Note: the PDK is modified. The flow below ran on IHP SG13G2 with a modified .lib file, in which the cells' delays, pin capacitances and power were randomly rescaled. The results are therefore not those of the original IHP SG13G2. The other PDK files (.lef, .gds, wire RC) are unchanged.

`src/rtl/score_pkg.sv`:
```
// Shared sequencer state encoding and score word field layout.
package score_pkg;

  typedef enum logic [2:0] {
    ST_IDLE    = 3'd0,
    ST_FETCH   = 3'd1,
    ST_LOAD    = 3'd2,
    ST_PLAY    = 3'd3,
    ST_ADVANCE = 3'd4,
    ST_DONE    = 3'd5
  } seq_state_e;

  // Score word is {note, dur}: dur sits at bit 0, note directly above it.
  localparam int unsigned DUR_LSB   = 0;
  localparam int unsigned NOTE_REST = 0;

endpackage

```
`src/rtl/beat_counter.sv`:
```
// Beat counter with clear, count enable and a terminal-count look-ahead compare.
module beat_counter #(
  parameter int unsigned WIDTH = 4
) (
  input  logic             clk,
  input  logic             rst,
  input  logic             clear,
  input  logic             en,
  input  logic [WIDTH-1:0] limit,
  output logic             tc_next
);

  logic [WIDTH-1:0] count_q;
  logic [WIDTH-1:0] count_d;
  logic [WIDTH:0]   next_ext;
  logic [WIDTH:0]   limit_eff;
  logic             load_en;

  // tc_next is high when one more accepted beat completes the note; a zero limit counts as one beat.
  always_comb begin
    limit_eff = (limit == '0) ? (WIDTH+1)'(1) : {1'b0, limit};
    next_ext  = {1'b0, count_q} + (WIDTH+1)'(1);
    tc_next   = (next_ext == limit_eff);
    load_en   = clear || en;
    count_d   = clear ? '0 : next_ext[WIDTH-1:0];
  end

  dffre #(.WIDTH(WIDTH)) u_count (
    .clk (clk),
    .rst (rst),
    .en  (load_en),
    .d   (count_d),
    .q   (count_q)
  );

endmodule

```
`src/rtl/dffre.sv`:
```
// Register with synchronous active-high reset and load enable.
module dffre #(
  parameter int unsigned WIDTH = 1
) (
  input  logic             clk,
  input  logic             rst,
  input  logic             en,
  input  logic [WIDTH-1:0] d,
  output logic [WIDTH-1:0] q
);

  always_ff @(posedge clk) begin
    if (rst) begin
      q <= '0;
    end else if (en) begin
      q <= d;
    end
  end

endmodule

```
`src/rtl/note_sequencer.sv`:
```
// Steps through a {note, dur} score ROM, holding each note for dur tempo beats.
// Define NOTE_SEQUENCER_LOOP_EN to wrap after the last entry instead of stopping in DONE.
module note_sequencer
  import score_pkg::*;
#(
  parameter int unsigned POS_BITS   = 8,
  parameter int unsigned ARRAY_SIZE = 256,
  parameter int unsigned NOTE_BITS  = 6,
  parameter int unsigned DUR_BITS   = 4
) (
  input  logic                          clk,
  input  logic                          rst,
  input  logic                          play,
  input  logic                          beat,
  input  logic [POS_BITS-1:0]           pos,
  input  logic [NOTE_BITS+DUR_BITS-1:0] rom_data,
  output logic                          advance,
  output logic [NOTE_BITS-1:0]          note,
  output logic                          note_valid,
  output logic                          done
);

  localparam int unsigned NOTE_LSB = DUR_LSB + DUR_BITS;

  seq_state_e           state_q, state_d;
  logic [NOTE_BITS-1:0] note_q, note_d;
  logic [DUR_BITS-1:0]  dur_q, dur_d;
  logic                 cnt_clear;
  logic                 cnt_en;
  logic                 cnt_tc;
  logic                 at_last;
  logic                 stop_at_end;

  assign at_last = (pos == POS_BITS'(ARRAY_SIZE - 1));

`ifdef NOTE_SEQUENCER_LOOP_EN
  logic unused_at_last;
  assign unused_at_last = at_last;
  assign stop_at_end    = 1'b0;
  assign done           = 1'b0;
`else
  assign stop_at_end = at_last;
  assign done        = (state_q == ST_DONE);
`endif

  beat_counter #(.WIDTH(DUR_BITS)) u_beat_counter (
    .clk     (clk),
    .rst     (rst),
    .clear   (cnt_clear),
    .en      (cnt_en),
    .limit   (dur_q),
    .tc_next (cnt_tc)
  );

  always_ff @(posedge clk) begin
    if (rst) begin
      state_q <= ST_IDLE;
      note_q  <= '0;
      dur_q   <= '0;
    end else begin
      state_q <= state_d;
      note_q  <= note_d;
      dur_q   <= dur_d;
    end
  end

  // Outside IDLE and DONE a low play level freezes the state, so every transition is gated by play.
  always_comb begin
    state_d   = state_q;
    note_d    = note_q;
    dur_d     = dur_q;
    cnt_clear = 1'b0;
    cnt_en    = 1'b0;
    case (state_q)
      ST_IDLE: begin
        if (play) state_d = ST_FETCH;
      end
      ST_FETCH: begin
        if (play) state_d = ST_LOAD;
      end
      ST_LOAD: begin
        if (play) begin
          note_d    = rom_data[NOTE_LSB +: NOTE_BITS];
          dur_d     = rom_data[DUR_LSB +: DUR_BITS];
          cnt_clear = 1'b1;
          state_d   = ST_PLAY;
        end
      end
      ST_PLAY: begin
        if (play && beat) begin
          cnt_en = 1'b1;
          if (cnt_tc) state_d = stop_at_end ? ST_DONE : ST_ADVANCE;
        end
      end
      ST_ADVANCE: begin
        if (play) state_d = ST_FETCH;
      end
      ST_DONE: begin
        state_d = ST_DONE;
      end
      default: begin
        state_d = ST_IDLE;
      end
    endcase
  end

  // advance is qualified by play so a paused ADVANCE state cannot bump the position counter twice.
  assign advance    = (state_q == ST_ADVANCE) && play;
  assign note       = note_q;
  assign note_valid = (state_q == ST_PLAY) && play && (note_q != NOTE_BITS'(NOTE_REST));

endmodule
```
`config.mk`:
```
export PLATFORM = ihp-sg13g2
export DESIGN_NAME = note_sequencer
export DESIGN_NICKNAME = d
export VERILOG_FILES = /design/src/rtl/score_pkg.sv /design/src/rtl/beat_counter.sv /design/src/rtl/dffre.sv /design/src/rtl/note_sequencer.sv
export SDC_FILE = /design/constraint.sdc
export NUM_CORES = 1
export LEC_CHECK = 0
export ABC_AREA = 1
export BUFFER_PORTS_ARGS = -buffer_cell sg13g2_buf_4
export CELL_PAD_IN_SITES_DETAIL_PLACEMENT = 2
export CELL_PAD_IN_SITES_GLOBAL_PLACEMENT = 2
export CORE_MARGIN = 22
export CORE_UTILIZATION = 28
export CTS_CLUSTER_SIZE = 4
export DETAILED_ROUTE_END_ITERATION = 8
export LIB_FILES = /design/modified/sg13g2_stdcell_typ_1p20V_25C.lib
export PLACE_DENSITY_LB_ADDON = 0.1
export SYNTH_ARGS = -nofsm -noshare
export SYNTH_HDL_FRONTEND = slang
export SYNTH_SLANG_ARGS = --single-unit
```
`constraint.sdc`:
```
create_clock -name clk -period 1.3 [get_ports clk]
set_input_delay 0.26 -clock clk [delete_from_list [all_inputs] [get_ports clk]]
set_output_delay 0.26 -clock clk [all_outputs]
set_load 0.005 [all_outputs]
```
`ihp-sg13g2_excerpts/config.mk`:
```
# Excerpt of ihp-sg13g2/config.mk
# A value set with ?= is a default, which the design's own settings replace.
export DONT_USE_CELLS += \
sg13g2_lgcp_1 \
sg13g2_sighold \
sg13g2_slgcp_1 \
sg13g2_dfrbp_2
export CORE_MARGIN ?= 17.5
export PLACE_DENSITY ?= 0.65
export MIN_ROUTING_LAYER    ?= Metal2
export MAX_ROUTING_LAYER    ?= Metal5
```
`ihp-sg13g2_excerpts/tech.lef`:
```
# Excerpt of ihp-sg13g2/lef/sg13g2_tech.lef
LAYER Metal2
  TYPE ROUTING ;
  DIRECTION VERTICAL ;
  PITCH 0.48 ;
  WIDTH 0.20 ;
END Metal2
LAYER Metal3
  TYPE ROUTING ;
  DIRECTION HORIZONTAL ;
  PITCH 0.42 ;
  WIDTH 0.20 ;
END Metal3
LAYER Metal4
  TYPE ROUTING ;
  DIRECTION VERTICAL ;
  PITCH 0.48 ;
  WIDTH 0.20 ;
END Metal4
LAYER Metal5
  TYPE ROUTING ;
  DIRECTION HORIZONTAL ;
  PITCH 0.42 ;
  WIDTH 0.20 ;
END Metal5
# Excerpt of ihp-sg13g2/lef/sg13g2_stdcell.lef
SITE CoreSite
  CLASS CORE ;
  SIZE 0.48 BY 3.78 ;
END CoreSite
```
`ihp-sg13g2_excerpts/setRC.tcl`:
```
# Excerpt of ihp-sg13g2/setRC.tcl
# kohm/um and pF/um, for estimates until the routed wires are extracted.
set_layer_rc -layer Metal2 -resistance 2.53519E-03 -capacitance 1.69121E-04
set_layer_rc -layer Metal3 -resistance 1.54329E-03 -capacitance 1.82832E-04
set_layer_rc -layer Metal4 -resistance 6.31424E-04 -capacitance 1.66454E-04
set_layer_rc -layer Metal5 -resistance 6.84051E-04 -capacitance 8.57431E-05
set_wire_rc -signal -resistance 2.07259E-03 -capacitance 1.73072E-04
set_wire_rc -clock -resistance 2.48603E-03 -capacitance 1.44812E-04
```
`ihp-sg13g2_excerpts/modified/cells.lib`:
```
/* modified .lib: these are not the original PDK's values */
/* Excerpt of the modified library that the flow read. Cells: for some kinds of gate, the type with
   the most instances after synthesis (run 1). Some cells of the worst setup path after layout (run
   1) are included. Delay tables are given for some arcs of that path, cut to the rows and columns
   near its slews and loads. Further tables are examples, with their first few index points only.
   Everything else is left out. */
/* /design/modified/sg13g2_stdcell_typ_1p20V_25C.lib (modified) */
library (sg13g2_stdcell_typ_1p20V_25C) {
  delay_model : table_lookup;
  capacitive_load_unit (1,pf);
  leakage_power_unit : "1pW";
  time_unit : "1ns";
  voltage_unit : "1V";
  nom_voltage : 1.2;
  power_lut_template (POWER_7x7ds1) {
    variable_1 : input_transition_time;
    variable_2 : total_output_net_capacitance;
  }
  lu_table_template (TIMING_DELAY_7x7ds1) {
    variable_1 : input_net_transition;
    variable_2 : total_output_net_capacitance;
  }
  power_lut_template (passive_POWER_7x1ds1) {
    variable_1 : input_transition_time;
  }
  cell (sg13g2_a21oi_1) {
    area : 9.072;
    cell_leakage_power : 72.1205;
    pin (Y) {
      direction : "output";
      function : "!((A1*A2)+B1)";
      max_capacitance : 0.3;
      timing () {
        related_pin : "A1";
        timing_sense : negative_unate;
        timing_type : combinational;
        cell_rise (TIMING_DELAY_7x7ds1) {
          index_1 ("0.0186, 0.0966");
          index_2 ("0.001, 0.0234");
          values ( \
            "0.0694271, 0.26448", \
            "0.107519, 0.31252" \
          );
        }
      }
      internal_power () {
        related_pin : "B1";
        rise_power (POWER_7x7ds1) {
          index_1 ("0.0186, 0.0966, 0.174");
          index_2 ("0.001, 0.0234, 0.039");
          values ( \
            "0.00205045, 0.00245955, 0.00242181", \
            "0.0019961, 0.00223201, 0.00227592", \
            "0.0021369, 0.00216202, 0.00221642" \
          );
        }
      }
    }
    pin (A1) {
      direction : "input";
      capacitance : 0.00331531;
    }
    pin (A2) {
      direction : "input";
      capacitance : 0.00335444;
    }
    pin (B1) {
      direction : "input";
      capacitance : 0.00316612;
    }
  }
  cell (sg13g2_buf_8) {
    area : 23.5872;
    cell_leakage_power : 325.564;
    pin (X) {
      direction : "output";
      function : "A";
      max_capacitance : 2.4;
      timing () {
        related_pin : "A";
        timing_sense : positive_unate;
        timing_type : combinational;
        cell_rise (TIMING_DELAY_7x7ds1) {
          index_1 ("0.0966, 0.174");
          index_2 ("0.001, 0.1872");
          values ( \
            "0.161127, 0.288435", \
            "0.203435, 0.33412" \
          );
        }
      }
    }
    pin (A) {
      direction : "input";
      capacitance : 0.0110499;
    }
  }
  cell (sg13g2_dfrbpq_1) {
    area : 48.9888;
    cell_leakage_power : 199.101;
    pin (Q) {
      direction : "output";
      function : "IQ";
      max_capacitance : 0.3;
    }
    pin (CLK) {
      direction : "input";
      capacitance : 0.00365598;
      internal_power () {
        rise_power (passive_POWER_7x1ds1) {
          index_1 ("0.0186, 0.0966, 0.174");
          values ( \
            "0.010384, 0.0100209, 0.0100457" \
          );
        }
      }
    }
    pin (D) {
      direction : "input";
      capacitance : 0.0018739;
    }
    pin (RESET_B) {
      direction : "input";
      capacitance : 0.00671439;
    }
    ff (IQ,IQN) {
      clear : "RESET_B'";
      clocked_on : "CLK";
      next_state : "D";
    }
  }
  cell (sg13g2_dfrbpq_2) {
    area : 50.8032;
    pin (Q) {
      direction : "output";
      function : "IQ";
      max_capacitance : 0.6;
      timing () {
        related_pin : "CLK";
        timing_sense : non_unate;
        timing_type : rising_edge;
        cell_rise (TIMING_DELAY_7x7ds1) {
          index_1 ("0.0186, 0.0966");
          index_2 ("0.001, 0.0468");
          values ( \
            "0.207674, 0.296664", \
            "0.254235, 0.343213" \
          );
        }
      }
    }
    pin (CLK) {
      direction : "input";
      capacitance : 0.00366836;
    }
    pin (D) {
      direction : "input";
      capacitance : 0.00187873;
    }
    pin (RESET_B) {
      direction : "input";
      capacitance : 0.00677255;
    }
    ff (IQ,IQN) {
      clear : "RESET_B'";
      clocked_on : "CLK";
      next_state : "D";
    }
  }
  cell (sg13g2_inv_1) {
    area : 5.4432;
    cell_leakage_power : 31.5016;
    pin (Y) {
      direction : "output";
      function : "!(A)";
      max_capacitance : 0.3;
    }
    pin (A) {
      direction : "input";
      capacitance : 0.0026954;
    }
  }
  cell (sg13g2_inv_4) {
    area : 10.8864;
    pin (Y) {
      direction : "output";
      function : "!(A)";
      max_capacitance : 1.2;
      timing () {
        related_pin : "A";
        timing_sense : negative_unate;
        timing_type : combinational;
        cell_fall (TIMING_DELAY_7x7ds1) {
          index_1 ("0.0966, 0.174");
          index_2 ("0.001, 0.0936, 0.156");
          values ( \
            "0.0338991, 0.124738, 0.1649", \
            "0.0423299, 0.160725, 0.208149" \
          );
        }
      }
    }
    pin (A) {
      direction : "input";
      capacitance : 0.0105478;
    }
  }
  cell (sg13g2_nand2_1) {
    area : 7.2576;
    cell_leakage_power : 51.9972;
    pin (Y) {
      direction : "output";
      function : "!(A*B)";
      max_capacitance : 0.3;
    }
    pin (A) {
      direction : "input";
      capacitance : 0.0040403;
    }
    pin (B) {
      direction : "input";
      capacitance : 0.00416937;
    }
  }
  cell (sg13g2_nand2_2) {
    area : 10.8864;
    pin (Y) {
      direction : "output";
      function : "!(A*B)";
      max_capacitance : 0.6;
      timing () {
        related_pin : "A";
        timing_sense : negative_unate;
        timing_type : combinational;
        cell_fall (TIMING_DELAY_7x7ds1) {
          index_1 ("0.0186, 0.0966");
          index_2 ("0.001, 0.0468");
          values ( \
            "0.0305349, 0.141336", \
            "0.0535306, 0.186874" \
          );
        }
      }
    }
    pin (A) {
      direction : "input";
      capacitance : 0.00782827;
    }
    pin (B) {
      direction : "input";
      capacitance : 0.00799838;
    }
  }
  cell (sg13g2_nor2_1) {
    area : 7.2576;
    cell_leakage_power : 39.8033;
    pin (Y) {
      direction : "output";
      function : "!(A+B)";
      max_capacitance : 0.3;
    }
    pin (A) {
      direction : "input";
      capacitance : 0.00337515;
    }
    pin (B) {
      direction : "input";
      capacitance : 0.00324016;
    }
  }
  cell (sg13g2_nor2_2) {
    area : 10.8864;
    pin (Y) {
      direction : "output";
      function : "!(A+B)";
      max_capacitance : 0.3;
      timing () {
        related_pin : "B";
        timing_sense : negative_unate;
        timing_type : combinational;
        cell_rise (TIMING_DELAY_7x7ds1) {
          index_1 ("0.0186, 0.0966, 0.174");
          index_2 ("0.001, 0.0234");
          values ( \
            "0.0360306, 0.115208", \
            "0.0598385, 0.154561", \
            "0.0720894, 0.187471" \
          );
        }
      }
    }
    pin (A) {
      direction : "input";
      capacitance : 0.00644169;
    }
    pin (B) {
      direction : "input";
      capacitance : 0.0062208;
    }
  }
  cell (sg13g2_o21ai_1) {
    area : 9.072;
    cell_leakage_power : 53.1888;
    pin (Y) {
      direction : "output";
      function : "!((A1+A2)*B1)";
      max_capacitance : 0.3;
      timing () {
        related_pin : "A1";
        timing_sense : negative_unate;
        timing_type : combinational;
        cell_rise (TIMING_DELAY_7x7ds1) {
          index_1 ("0.0186, 0.0966");
          index_2 ("0.001, 0.0234");
          values ( \
            "0.113631, 0.380166", \
            "0.162092, 0.435254" \
          );
        }
      }
      internal_power () {
        related_pin : "B1";
        rise_power (POWER_7x7ds1) {
          index_1 ("0.0186, 0.0966");
          index_2 ("0.001, 0.0234");
          values ( \
            "0.00172614, 0.00224959", \
            "0.00156982, 0.00200902" \
          );
        }
      }
    }
    pin (A1) {
      direction : "input";
      capacitance : 0.00465274;
    }
    pin (A2) {
      direction : "input";
      capacitance : 0.00461003;
    }
    pin (B1) {
      direction : "input";
      capacitance : 0.00442929;
    }
  }
  cell (sg13g2_tiehi) {
    area : 7.2576;
    cell_leakage_power : 40.6463;
    pin (L_HI) {
      direction : "output";
      function : "1";
    }
  }
  cell (sg13g2_xnor2_1) {
    area : 14.5152;
    cell_leakage_power : 99.3312;
    pin (Y) {
      direction : "output";
      function : "!(A^B)";
      max_capacitance : 0.3;
      timing () {
        related_pin : "A";
        timing_sense : non_unate;
        timing_type : combinational;
        cell_rise (TIMING_DELAY_7x7ds1) {
          index_1 ("0.0186, 0.0966");
          index_2 ("0.001, 0.0234");
          values ( \
            "0.0571159, 0.195736", \
            "0.0860347, 0.229512" \
          );
        }
      }
    }
    pin (A) {
      direction : "input";
      capacitance : 0.00725211;
    }
    pin (B) {
      direction : "input";
      capacitance : 0.00656392;
    }
  }
}
```
Results with the modified .lib:
# ---- The excerpt's cells in the synthesized netlist (run 1)
# cell count total_area_um2
set synth_cell_usage {}
lappend synth_cell_usage {inv_1 19 103.4}
lappend synth_cell_usage {dfrbpq_1 17 832.8}
lappend synth_cell_usage {nand2_1 16 116.1}
lappend synth_cell_usage {o21ai_1 15 136.1}
lappend synth_cell_usage {a21oi_1 13 117.9}
lappend synth_cell_usage {nor2_1 13 94.3}
lappend synth_cell_usage {xnor2_1 3 43.5}
lappend synth_cell_usage {inv_4 3 32.7}
lappend synth_cell_usage {nor2_2 2 21.8}
lappend synth_cell_usage {buf_8 1 23.6}
lappend synth_cell_usage {tiehi 1 7.3}
lappend synth_cell_usage {{other types (8)} 28 270.3}
lappend synth_cell_usage {{all cells} 131 1799.8}

# ---- Cell delays on the worst setup path of the routed design (run 1)
# With extracted wires. A load is pins plus wire; the timer also models wire resistance, so a delay can differ from the table's value at that load.
dict set report layout_path_start {
  path_kind {register -> output}
  launch_clk_at_ns 0.3692
}
# cell arc edge_in_out input_wire_delay_ns in_slew_ns fanout output_load_pF arc_delay_ns out_arrival_ns
set layout_arcs {}
lappend layout_arcs {dfrbpq_2 CLK->Q rise->rise 0.0000 0.0787 4 0.0319 0.3031 0.6724}
lappend layout_arcs {nand2_2 A->Y rise->fall 0.0006 0.0936 2 0.0148 0.0925 0.7655}
lappend layout_arcs {nor2_2 B->Y fall->rise 0.0002 0.0717 2 0.0184 0.1216 0.8873}
lappend layout_arcs {inv_4 A->Y rise->fall 0.0003 0.1126 2 0.0166 0.0518 0.9394}
lappend layout_arcs {nor3_2 C->Y fall->rise 0.0003 0.0349 1 0.0134 0.1248 1.0645}
lappend layout_arcs {buf_8 A->X rise->rise 0.0002 0.1385 1 0.0078 0.1887 1.2534}
dict set report layout_path_end {
  t_arrival_ns 1.2535
  required_ns 1.0400
  slack_ns -0.2135
}

Results with the modified .lib:
==> metrics.txt, run 1 <==
post-synth top area share=46.3%; crit path kind=register to output port; RSZ-0062 raised after global routing=yes; DR pass1 iterations=4; initial DRC count=10; Post-DP HPWL=3.80 mm; crit-path max FO=4; failing checks=setup timing; outcome=finished with violations; Root Driver=buf_4; max-fanout violation count=0; Ys Warns=1; Gate Count Post-Synth=131; VDD IR max=7.31 mV; CP Data Required Time=1.04 ns; Clk network pwr share=17.8%; hold_buf cts=0; H-tree Lvls=2; Slew @ Worst Pin=0.230 ns; DRC viols=0; PortBufs=30; Diodes inserted=0; share of cells above drive strength 1=approximately 38%; Final setup viols=19; Most used DFF post-synth=dfrbpq_1; Yosys top cell by area=dfrbpq_1; final hold vios=0; cts bufs inserted=5; Final ANT Viol Nets=0; gr usage total=about 4.8%; GP Congestion=0.507; io pins=31; number of core rows=21; Tot Pwr=between 1.5 and 2 mW; Fmax achieved=661 MHz; total gr overflow=0; Netlist Area Pre-Place=1800 µm²; starting density of the core=roughly 28%; DRT Metal2 WL=3.29 mm; slew margin rel.=90.8%; Internal Pwr Total=between 1 and 1.5 mW; Gate power share=36.4%; WL/cell=22.9 µm; Die Span Y=124 µm; crit start category=register; WL Metal4=11 µm; DIE WIDTH=~120 µm; Post-synth top cells=inv_1, dfrbpq_1, nand2_1; PwrDens=approximately 620 nW/µm²; CORE AREA=between 6000 and 7000 µm²; critical path capture point type=output port; Critical Path AT=1.25 ns; setup TNS=-1.99 ns; drt via density=4.92; die area=15400 µm²; Worst Skew=0.00523 ns; top-count cell post-synth=inv_1; Max Slew Vio Count=0; Clock transition at path regs=around 0.080 ns; Area Overhead vs Synth=62.5%; first-pass GRT wire length=8.14 mm; power share of the sequential group=between 40% and 50%; Psw=0.553 mW; post-synthesis register bit count=17; number of global-route vias before repair=between 1000 and 1500; final worst path period share=116%; P_leak=148 nW; Via Count=1101; tap cells=0; Hold Crit Class=input pin to register; wire length on Metal3=~1.8 mm; max_cap viols=0; nets=245; CTS max path bufs=2; Sw Share=30.5%; Netlist cell types=19; register area share after synthesis=46.3%; largest net degree at the start of global routing=9; initial antenna violation count=0; Skew-Pair Late Insertion Delay=0.37 ns; total wire length=5.13 mm; syn_area_per_cell=13.7 µm²; fill count=between 400 and 500; TritonCTS clock tree=done; top cells by area, synth=dfrbpq_1, o21ai_1, a21oi_1, nand2_1, inv_1; clk sinks=17; min setup slack post-route=-0.214 ns; min Tclk post-route=1.51 ns
[stage by stage]
| step | cell area (µm²) | setup WS (ns) | instances | util, % | hold WS (ns) |
|---|---|---|---|---|---|
| floorplan | 1920 | 0.0228 | 147 | - | 0.330 |
| global placement | 2490 | -0.0839 | 194 | 39.4 | 0.390 |
| detailed placement | 2490 | -0.193 | 194 | 39.4 | 0.404 |
| CTS | 2810 | -0.249 | 217 | 44.3 | 0.104 |
| global route | 2920 | -0.311 | 224 | 46.2 | 0.113 |
| finish | 2920 | -0.214 | 224 | 46.2 | 0.127 |
[layout by cell type (no fill, tap or decap), drive strengths merged]
master and count:
nor3 6, nand4 3, a21oi 13, xnor2 3
o21ai 15, xor2 2, nand2 16, buf 79
nand2b 1, dfrbpq 17, inv 22, a22oi 1
tiehi 17, nor2b 8, nand3 6, nor2 15
[per-layer routing]
layer / track usage [%] / vias to the layer above / share of wire, %
Metal5: 0 / - / 0
Metal4: 0 / 0 / 0.21
Metal3: 6.55 / 4 / 36
Metal2: 13.5 / 492 / 64
Metal1: - / 605 / -
[final cells by class]
| class | count | area (µm²) | share of cell area, % |
|---|---|---|---|
| multi-input cells | 89 | 864 | 29.5 |
| flip-flops and latches | 17 | 849 | 29.0 |
| repair buffers | 71 | 831 | 28.4 |
| inverters | 22 | 158 | 5.40 |
| tie cells | 17 | 123 | 4.22 |
| clock buffers | 8 | 99.8 | 3.41 |
[path summary, 6_finish.rpt]
check              from                          end  slack, ns  depth (start not counted)
max          state_q[0]                   note_valid      -0.21                          5
min                 rst  u_beat_counter.u_count.q[1]       0.13                          2
min reg2reg     note[1]                      note[1]       0.41                          2
max reg2reg  state_q[0]                   state_q[0]      -0.16                         10
[critical path, cell delays in order, from the launching register on]
cell and delay (ns):
dfrbpq_2 0.30, nand2_2 0.09, nor2_2 0.12, inv_4 0.05, nor3_2 0.12, buf_8 0.19
[cells by family after synthesis]
kind of cell	synth area share [%]
AOI/OAI and AO/OA	14.7
buffers and inverters	9.27
xor gates and xnor gates	4.03
and+or+nand+nor	25.3
DFF	46.3
other	0.403
[sequential cells by signal, indices dropped and copies added, names as in the netlist]
name                      count
dur_q                         4
note                          6
state_q                       3
u_beat_counter.u_count.q      4
[power by group through the flow]
stage	clock [mW]	combinational, mW	sequential [mW]
after global placement	0	0.468	0.830
after CTS	0.334	0.591	0.824
after floorplan	0	0.315	0.821
after global routing	0.357	0.724	0.836
final	0.324	0.661	0.830
after detailed placement	0	0.485	0.831
[timing repair]
item                                    CTS  global route
endpoints found under the setup margin   17            20
setup buffers                            15             9
gates cloned                              0             0
pin swaps                                 6             8
hold endpoints to repair                  0             0
gates resized for setup                  22            24
No activity file was read; power rests on OpenSTA's default activity.
==> run 2: changes to the inputs <==
--- a/config.mk
+++ b/config.mk
@@ -14,7 +14,7 @@
 export CTS_CLUSTER_SIZE = 4
 export DETAILED_ROUTE_END_ITERATION = 8
 export LIB_FILES = /design/modified/sg13g2_stdcell_typ_1p20V_25C.lib
-export PLACE_DENSITY_LB_ADDON = 0.1
+export PLACE_DENSITY = 0.77
 export SYNTH_ARGS = -nofsm -noshare
 export SYNTH_HDL_FRONTEND = slang
 export SYNTH_SLANG_ARGS = --single-unit
Results with the modified .lib:
==> run 2 against run 1 <==
  * Non-clock buffer count decreased by 13
  * Fmax decreased by 4.0%
  * Largest power group unchanged
  * Worst hold slack got worse by 0.0050 ns
  * The run still ends with setup timing unresolved
  * Count of clock-buffer cells in the layout unchanged
  * Sequential power decreased by 0.5%
  * Global-route usage unchanged
  * Total power decreased by 4.1%
  * Critical endpoint unchanged
==> metrics.txt, run 2 (synthesis gave the netlist of run 1 again) <==
tap cells=0 (unchanged); WL Metal4=6 µm (was 11 µm); Root Driver=buf_4 (unchanged); Reg area=842 µm² (was 849 µm²); largest net degree at the start of global routing=9 (unchanged); DRT Metal2 WL=3.33 mm (was 3.29 mm); CTS max path bufs=2 (unchanged); most common cell after layout, fill and taps aside=buf_4 (unchanged); Max Slew Vio Count=0 (unchanged); DR pass1 iterations=4 (unchanged); hold_buf cts=0 (unchanged); crit-path max FO=4 (unchanged); Skew-Pair Late Insertion Delay=0.38 ns (was 0.37 ns); VDD IR max=9.76 mV (was 7.31 mV); Worst Skew=0.00466 ns (was 0.00523 ns); Util after Layout=43.7% (was 46.2%); max-fanout violation count=0 (unchanged); crit start category=register (unchanged); uppermost layer routed=Metal4 (unchanged); crit path kind=register to output port (unchanged); Gate power share=33.9% (was 36.4%); PortBufs=30 (unchanged); min Tclk post-route=1.58 ns (was 1.51 ns); nets=232 (was 245); Via Count=1000 (was 1101); clk sinks=17 (unchanged); final hold vios=0 (unchanged); CP Data Required Time=1.04 ns (about the same); DIE WIDTH=124 µm (unchanged); Die Span Y=124 µm (unchanged); TritonCTS clock tree=done (unchanged); io pins=31 (unchanged); first-pass GRT wire length=7.97 mm (was 8.14 mm); Fmax achieved=634 MHz (was 661 MHz); GP Congestion=0.484 (was 0.507); number of core rows=21 (unchanged); share of cells above drive strength 1=29.4% (was 37.9%); total gr overflow=0 (unchanged); Psw=0.517 mW (was 0.553 mW); Slew @ Worst Pin=0.249 ns (was 0.230 ns); Multi-input gate area=833 µm² (was 864 µm²); RSZ-0062 raised after global routing=yes (unchanged); Clock transition at path regs=0.08 ns (about the same); PwrDens=629 nW/µm² (was 620 nW/µm²); DRC viols=0 (unchanged); fin area=2770 µm² (was 2920 µm²); failing checks=setup timing (unchanged); WL/cell=23.7 µm (was 22.9 µm); Diodes inserted=0 (unchanged); commonest non-fill, non-tap cells in the layout=buf_4, buf_1, inv_1, tiehi (was buf_4, buf_1, tiehi, o21ai_1); total wire length=5.01 mm (was 5.13 mm); wire length on Metal3=1.67 mm (was 1.83 mm); Post-DP HPWL=3.98 mm (was 3.80 mm); Critical Path AT=1.32 ns (was 1.25 ns); Largest register FFs=6 (unchanged); outcome=finished with violations (unchanged); fill count=454 (was 434); initial antenna violation count=0 (unchanged); gr usage total=4.79% (unchanged); P_leak=153 nW (was 148 nW); Final setup viols=20 (was 19); Internal Pwr Total=1.22 mW (was 1.26 mW); placed inst area=2490 µm² (about the same); H-tree Lvls=2 (unchanged); slew margin rel.=90.1% (was 90.8%); max_cap viols=0 (unchanged); critical path capture point type=output port (unchanged); Sw Share=29.7% (was 30.5%); Hold Crit Class=input pin to register (unchanged); Area Overhead vs Synth=53.7% (was 62.5%); die area=15400 µm² (unchanged); power share of the sequential group=47.5% (was 45.7%); cts bufs inserted=5 (unchanged); number of global-route vias before repair=1162 (was 1248); initial DRC count=43 (was 10); final worst path period share=121% (was 116%); Final ANT Viol Nets=0 (unchanged); WHS=0.122 ns (was 0.127 ns); min setup slack post-route=-0.277 ns (was -0.214 ns); Tot Pwr=1.74 mW (was 1.81 mW); Clk network pwr share=18.6% (was 17.8%); CORE AREA=6330 µm² (unchanged); drt via density=4.74 (was 4.92); starting density of the core=28.5% (unchanged)
run 2: cell count changes in the layout (fill, tap and decap cells not counted), moves of 4 or more:
| cell | before | now |
|---|---|---|
| dfrbpq_1 | 8 | 12 |
| inv_4 | 6 | 2 |
| inv_1 | 13 | 17 |
| buf_2 | 11 | 3 |
| dfrbpq_2 | 9 | 5 |
| buf_1 | 29 | 24 |
run 2: path summary, 6_finish.rpt:
check	start	endpoint	slack, ns	cells past startpoint
setup / recovery	state_q[0]	note_valid	-0.28	5
hold / removal	rst	u_beat_counter.u_count.q[1]	0.12	2
setup reg to reg	state_q[0]	note[1]	-0.21	8
hold reg to reg	dur_q[0]	dur_q[0]	0.41	2
run 2: routing by layer:
| metal | track usage (%) | vias to the layer above |
|---|---|---|
| Metal5 | 0 | - |
| Metal2 | 14.2 | 417 |
| Metal1 | - | 579 |
| Metal3 | 6.02 | 4 |
| Metal4 | 0 | 0 |
run 2: final cells by class:
cell class                      instances  area share (%)
Clock buffer                            8            3.61
Inverter                               22            5.31
Multi-Input combinational cell         89            30.1
Sequential cell                        17            30.4
Tie cell                               17            4.46
Timing Repair Buffer                   58            26.1
run 2: critical path, cell delays in order, from the launching register on:
cell      delay [ns]
dfrbpq_2        0.30
nand2_1         0.14
nor2_2          0.11
inv_2           0.07
nor3_2          0.12
buf_4           0.21
run 2: repair_timing:
item | in CTS | in global routing
resized for setup | 18 | 3
endpoints found under the setup margin | 16 | 20
pin swaps | 6 | 7
setup buffers | 7 | 4
run 2: power groups by stage:
stage | sequential, mW | combinational, mW | clock (mW)
finish | 0.826 | 0.590 | 0.324
global route | 0.833 | 0.649 | 0.360
CTS | 0.826 | 0.572 | 0.333
detailed placement | 0.835 | 0.493 | 0
global placement | 0.832 | 0.473 | 0
floorplan | 0.821 | 0.315 | 0
run 2: through the flow:
step           TNS [ns]  worst slack [ns]  cells
2_1_floorplan         0            0.0228    147
3_5_place_dp      -1.34            -0.147    193
4_1_cts           -3.85            -0.261    208
6_report          -3.37            -0.277    211
3_3_place_gp     -0.339           -0.0641    193
5_1_grt           -6.09            -0.372    211
==> run 3: changes to the inputs <==
--- a/config.mk
+++ b/config.mk
@@ -5,16 +5,15 @@
 export SDC_FILE = /design/constraint.sdc
 export NUM_CORES = 1
 export LEC_CHECK = 0
-export ABC_AREA = 1
 export BUFFER_PORTS_ARGS = -buffer_cell sg13g2_buf_4
 export CELL_PAD_IN_SITES_DETAIL_PLACEMENT = 2
 export CELL_PAD_IN_SITES_GLOBAL_PLACEMENT = 2
 export CORE_MARGIN = 22
-export CORE_UTILIZATION = 28
+export CORE_UTILIZATION = 30
 export CTS_CLUSTER_SIZE = 4
 export DETAILED_ROUTE_END_ITERATION = 8
 export LIB_FILES = /design/modified/sg13g2_stdcell_typ_1p20V_25C.lib
-export PLACE_DENSITY = 0.77
+export PLACE_DENSITY = 0.79
 export SYNTH_ARGS = -nofsm -noshare
 export SYNTH_HDL_FRONTEND = slang
 export SYNTH_SLANG_ARGS = --single-unit
Results with the modified .lib:
==> run 3 against run 2 <==
  * The flow still finishes with violations (setup timing)
  * Highest routed layer unchanged
  * Fmax rose by 1.6%
  * Critical path depth decreased by 1
  * Sequential power down 17%
  * Total power shrank 34%
==> metrics.txt, run 3 <==
outcome=finished with violations (unchanged); failing checks=setup timing (unchanged); Post-synth top cells=dfrbpq_1, nand2_1, nand2_2 (was inv_1, dfrbpq_1, nand2_1); gr usage total=5.29% (was 4.79%); CORE AREA=5810 µm² (was 6330 µm²); post-synth top area share=46.6% (was 46.3%); most common cell after layout, fill and taps aside=buf_4 (unchanged); post-synthesis register bit count=17 (unchanged); total wire length=5.18 mm (was 5.01 mm); Slew @ Worst Pin=0.326 ns (was 0.249 ns); tap cells=0 (unchanged); clk sinks=17 (unchanged); share of cells above drive strength 1=56.3% (was 29.4%); Util after Layout=51.7% (was 43.7%); Yosys top cell by area=dfrbpq_1 (unchanged); Final setup viols=18 (was 20); hold-critical path depth=3 (was 2); final worst path period share=119% (was 121%); Die Span Y=121 µm (was 124 µm); Post-DP HPWL=3.93 mm (was 3.98 mm); number of global-route vias before repair=1174 (was 1162); Fmax achieved=644 MHz (was 634 MHz); R2R Setup Slk=-0.15 ns (was -0.21 ns); H-tree Lvls=2 (unchanged); Netlist cell types=29 (was 19); PortBufs=30 (unchanged); Largest register FFs=6 (unchanged); critical path capture point type=output port (unchanged); DR pass1 iterations=4 (unchanged); TritonCTS clock tree=done (unchanged); Ys Warns=1 (unchanged); Critical Path AT=1.29 ns (was 1.32 ns); Gate Count Post-Synth=112 (was 131); RR Startpoint=state_q[2] (was state_q[0]); P_leak=126 nW (was 153 nW); hold-critical path endpoint=note[5] (was u_beat_counter.u_count.q[1]); DRC viols=0 (unchanged); cts bufs inserted=5 (unchanged); Critical R2R Capture=note[3] (was note[1]); starting density of the core=30.8% (was 28.5%); initial antenna violation count=0 (unchanged); GP Congestion=0.537 (was 0.484); HP Start=rom_data[9] (was rst); die area=14700 µm² (was 15400 µm²); Max Slew Vio Count=0 (unchanged); crit-path max FO=4 (unchanged); CP Data Required Time=1.04 ns (about the same); Worst Skew=0.00730 ns (was 0.00466 ns); largest net degree at the start of global routing=9 (unchanged); crit path kind=register to output port (unchanged); nets=218 (was 232); total gr overflow=0 (unchanged); final hold vios=0 (unchanged); top cells by area, synth=dfrbpq_1, nand2_1, a21oi_2, nand2_2, a21oi_1 (was dfrbpq_1, o21ai_1, a21oi_1, nand2_1, inv_1); Reg2Reg Depth=7 (was 8); PwrDens=384 nW/µm² (was 629 nW/µm²); Diodes inserted=0 (unchanged); RSZ-0062 raised after global routing=yes (unchanged); Clock transition at path regs=0.08 ns (about the same); initial DRC count=62 (was 43); first-pass GRT wire length=8.13 mm (was 7.97 mm); CTS max path bufs=2 (unchanged); placed inst area=2520 µm² (was 2490 µm²); Root Driver=buf_4 (unchanged); number of core rows=20 (was 21); fin area=3000 µm² (was 2770 µm²); min setup slack post-route=-0.252 ns (was -0.277 ns); min Tclk post-route=1.55 ns (was 1.58 ns); DIE WIDTH=121 µm (was 124 µm); WL/cell=26.3 µm (was 23.7 µm); Netlist Area Pre-Place=1790 µm² (was 1800 µm²); max_cap viols=0 (unchanged); crit start category=register (unchanged); Most used DFF post-synth=dfrbpq_1 (unchanged); register area share after synthesis=46.6% (was 46.3%); Skew-Pair Late Insertion Delay=0.39 ns (was 0.38 ns); Final ANT Viol Nets=0 (unchanged); Area Overhead vs Synth=67.8% (was 53.7%); Hold Crit Class=input pin to register (unchanged); commonest non-fill, non-tap cells in the layout=buf_4, nand2_2, buf_1, tiehi (was buf_4, buf_1, inv_1, tiehi); drt via density=5.27 (was 4.74); VDD IR max=2.48 mV (was 9.76 mV); io pins=31 (unchanged); slew margin rel.=87.0% (was 90.1%); max-fanout violation count=0 (unchanged); syn_area_per_cell=16.0 µm² (was 13.7 µm²); Via Count=1039 (was 1000)
==> run 3: changes by cell type in the layout (fill, tap and decap cells not counted), sizes merged, moves of 3 or more <==
cell,change
a221oi,+3
and2,+3
buf,+6
inv,-18
nand2,+9
nand3,-4
nor2,-8
nor2b,-6
nor4,+3
o21ai,-12
or2,+3
==> run 3: how the worst max path moves through the flow <==
stage                  to                   startpoint  cells past startpoint  slack [ns]
2_1_floorplan  state_q[2]  u_beat_counter.u_count.q[1]                      5        0.03
3_3_place_gp     dur_q[2]                         play                      7       -0.13
3_5_place_dp      note[3]                         play                      7       -0.20
4_1_cts           advance                   state_q[0]                      4       -0.25
5_1_grt           advance                   state_q[0]                      4       -0.34
6_report          advance                   state_q[0]                      4       -0.25
==> run 3: layout make-up <==
type	instances	area [µm²]
clock buffer	8	99.8
fill	371	2810
inverter	4	34.5
multi-input combinational	87	1030
sequential	17	849
tie	17	123
timing repair buffer	64	865
==> run 3: report_power, final <==
group	internal [mW]	switching, mW	total [mW]
registers	0.673	0.0101	0.683
clock network	0.158	0.164	0.323
logic	0.0739	0.0709	0.145
==> run 3: timing repair <==
action	in CTS	in global routing
endpoints found under the setup margin	13	20
setup buffers	9	2
gates resized for setup	46	12
hold buffers	0	0
pin swaps	33	24
==> run 3: logic make-up after synthesis <==
logic type	share of synthesized area (%)
other cells	0.406
buf+inv	3.76
flops	46.6
compound gates	13.8
xor+xnor	4.06
simple gates	31.4
==> run 3: per-stage QoR <==
stage                     std cells  power (mW)  setup WS [ns]  setup TNS, ns  hold slack [ns]
after detailed placement        180       0.810         -0.197          -2.13            0.446
after global routing            197        1.20         -0.338          -3.90           0.0955
after global placement          180       0.804         -0.127          -1.45            0.424
final                           197        1.15         -0.252          -2.25            0.120
after floorplan                 128       0.741         0.0334              0            0.333
after CTS                       196        1.15         -0.249          -2.06            0.129
==> run 3: worst max-delay path, cell delays in order, from the launching register on <==
cell      delay, ns
dfrbpq_2       0.28
buf_8          0.16
nand2b_1       0.13
nor3_2         0.14
buf_8          0.19
==> run 3: metal layers <==
metal	share of wire, %	up-vias	track usage (%)	routed length (µm)
Metal4	0.50	0	0	26
Metal2	62	467	15.5	3210
Metal3	38	14	6.85	1940
Metal5	0	-	0	0
Metal1	-	558	-	-
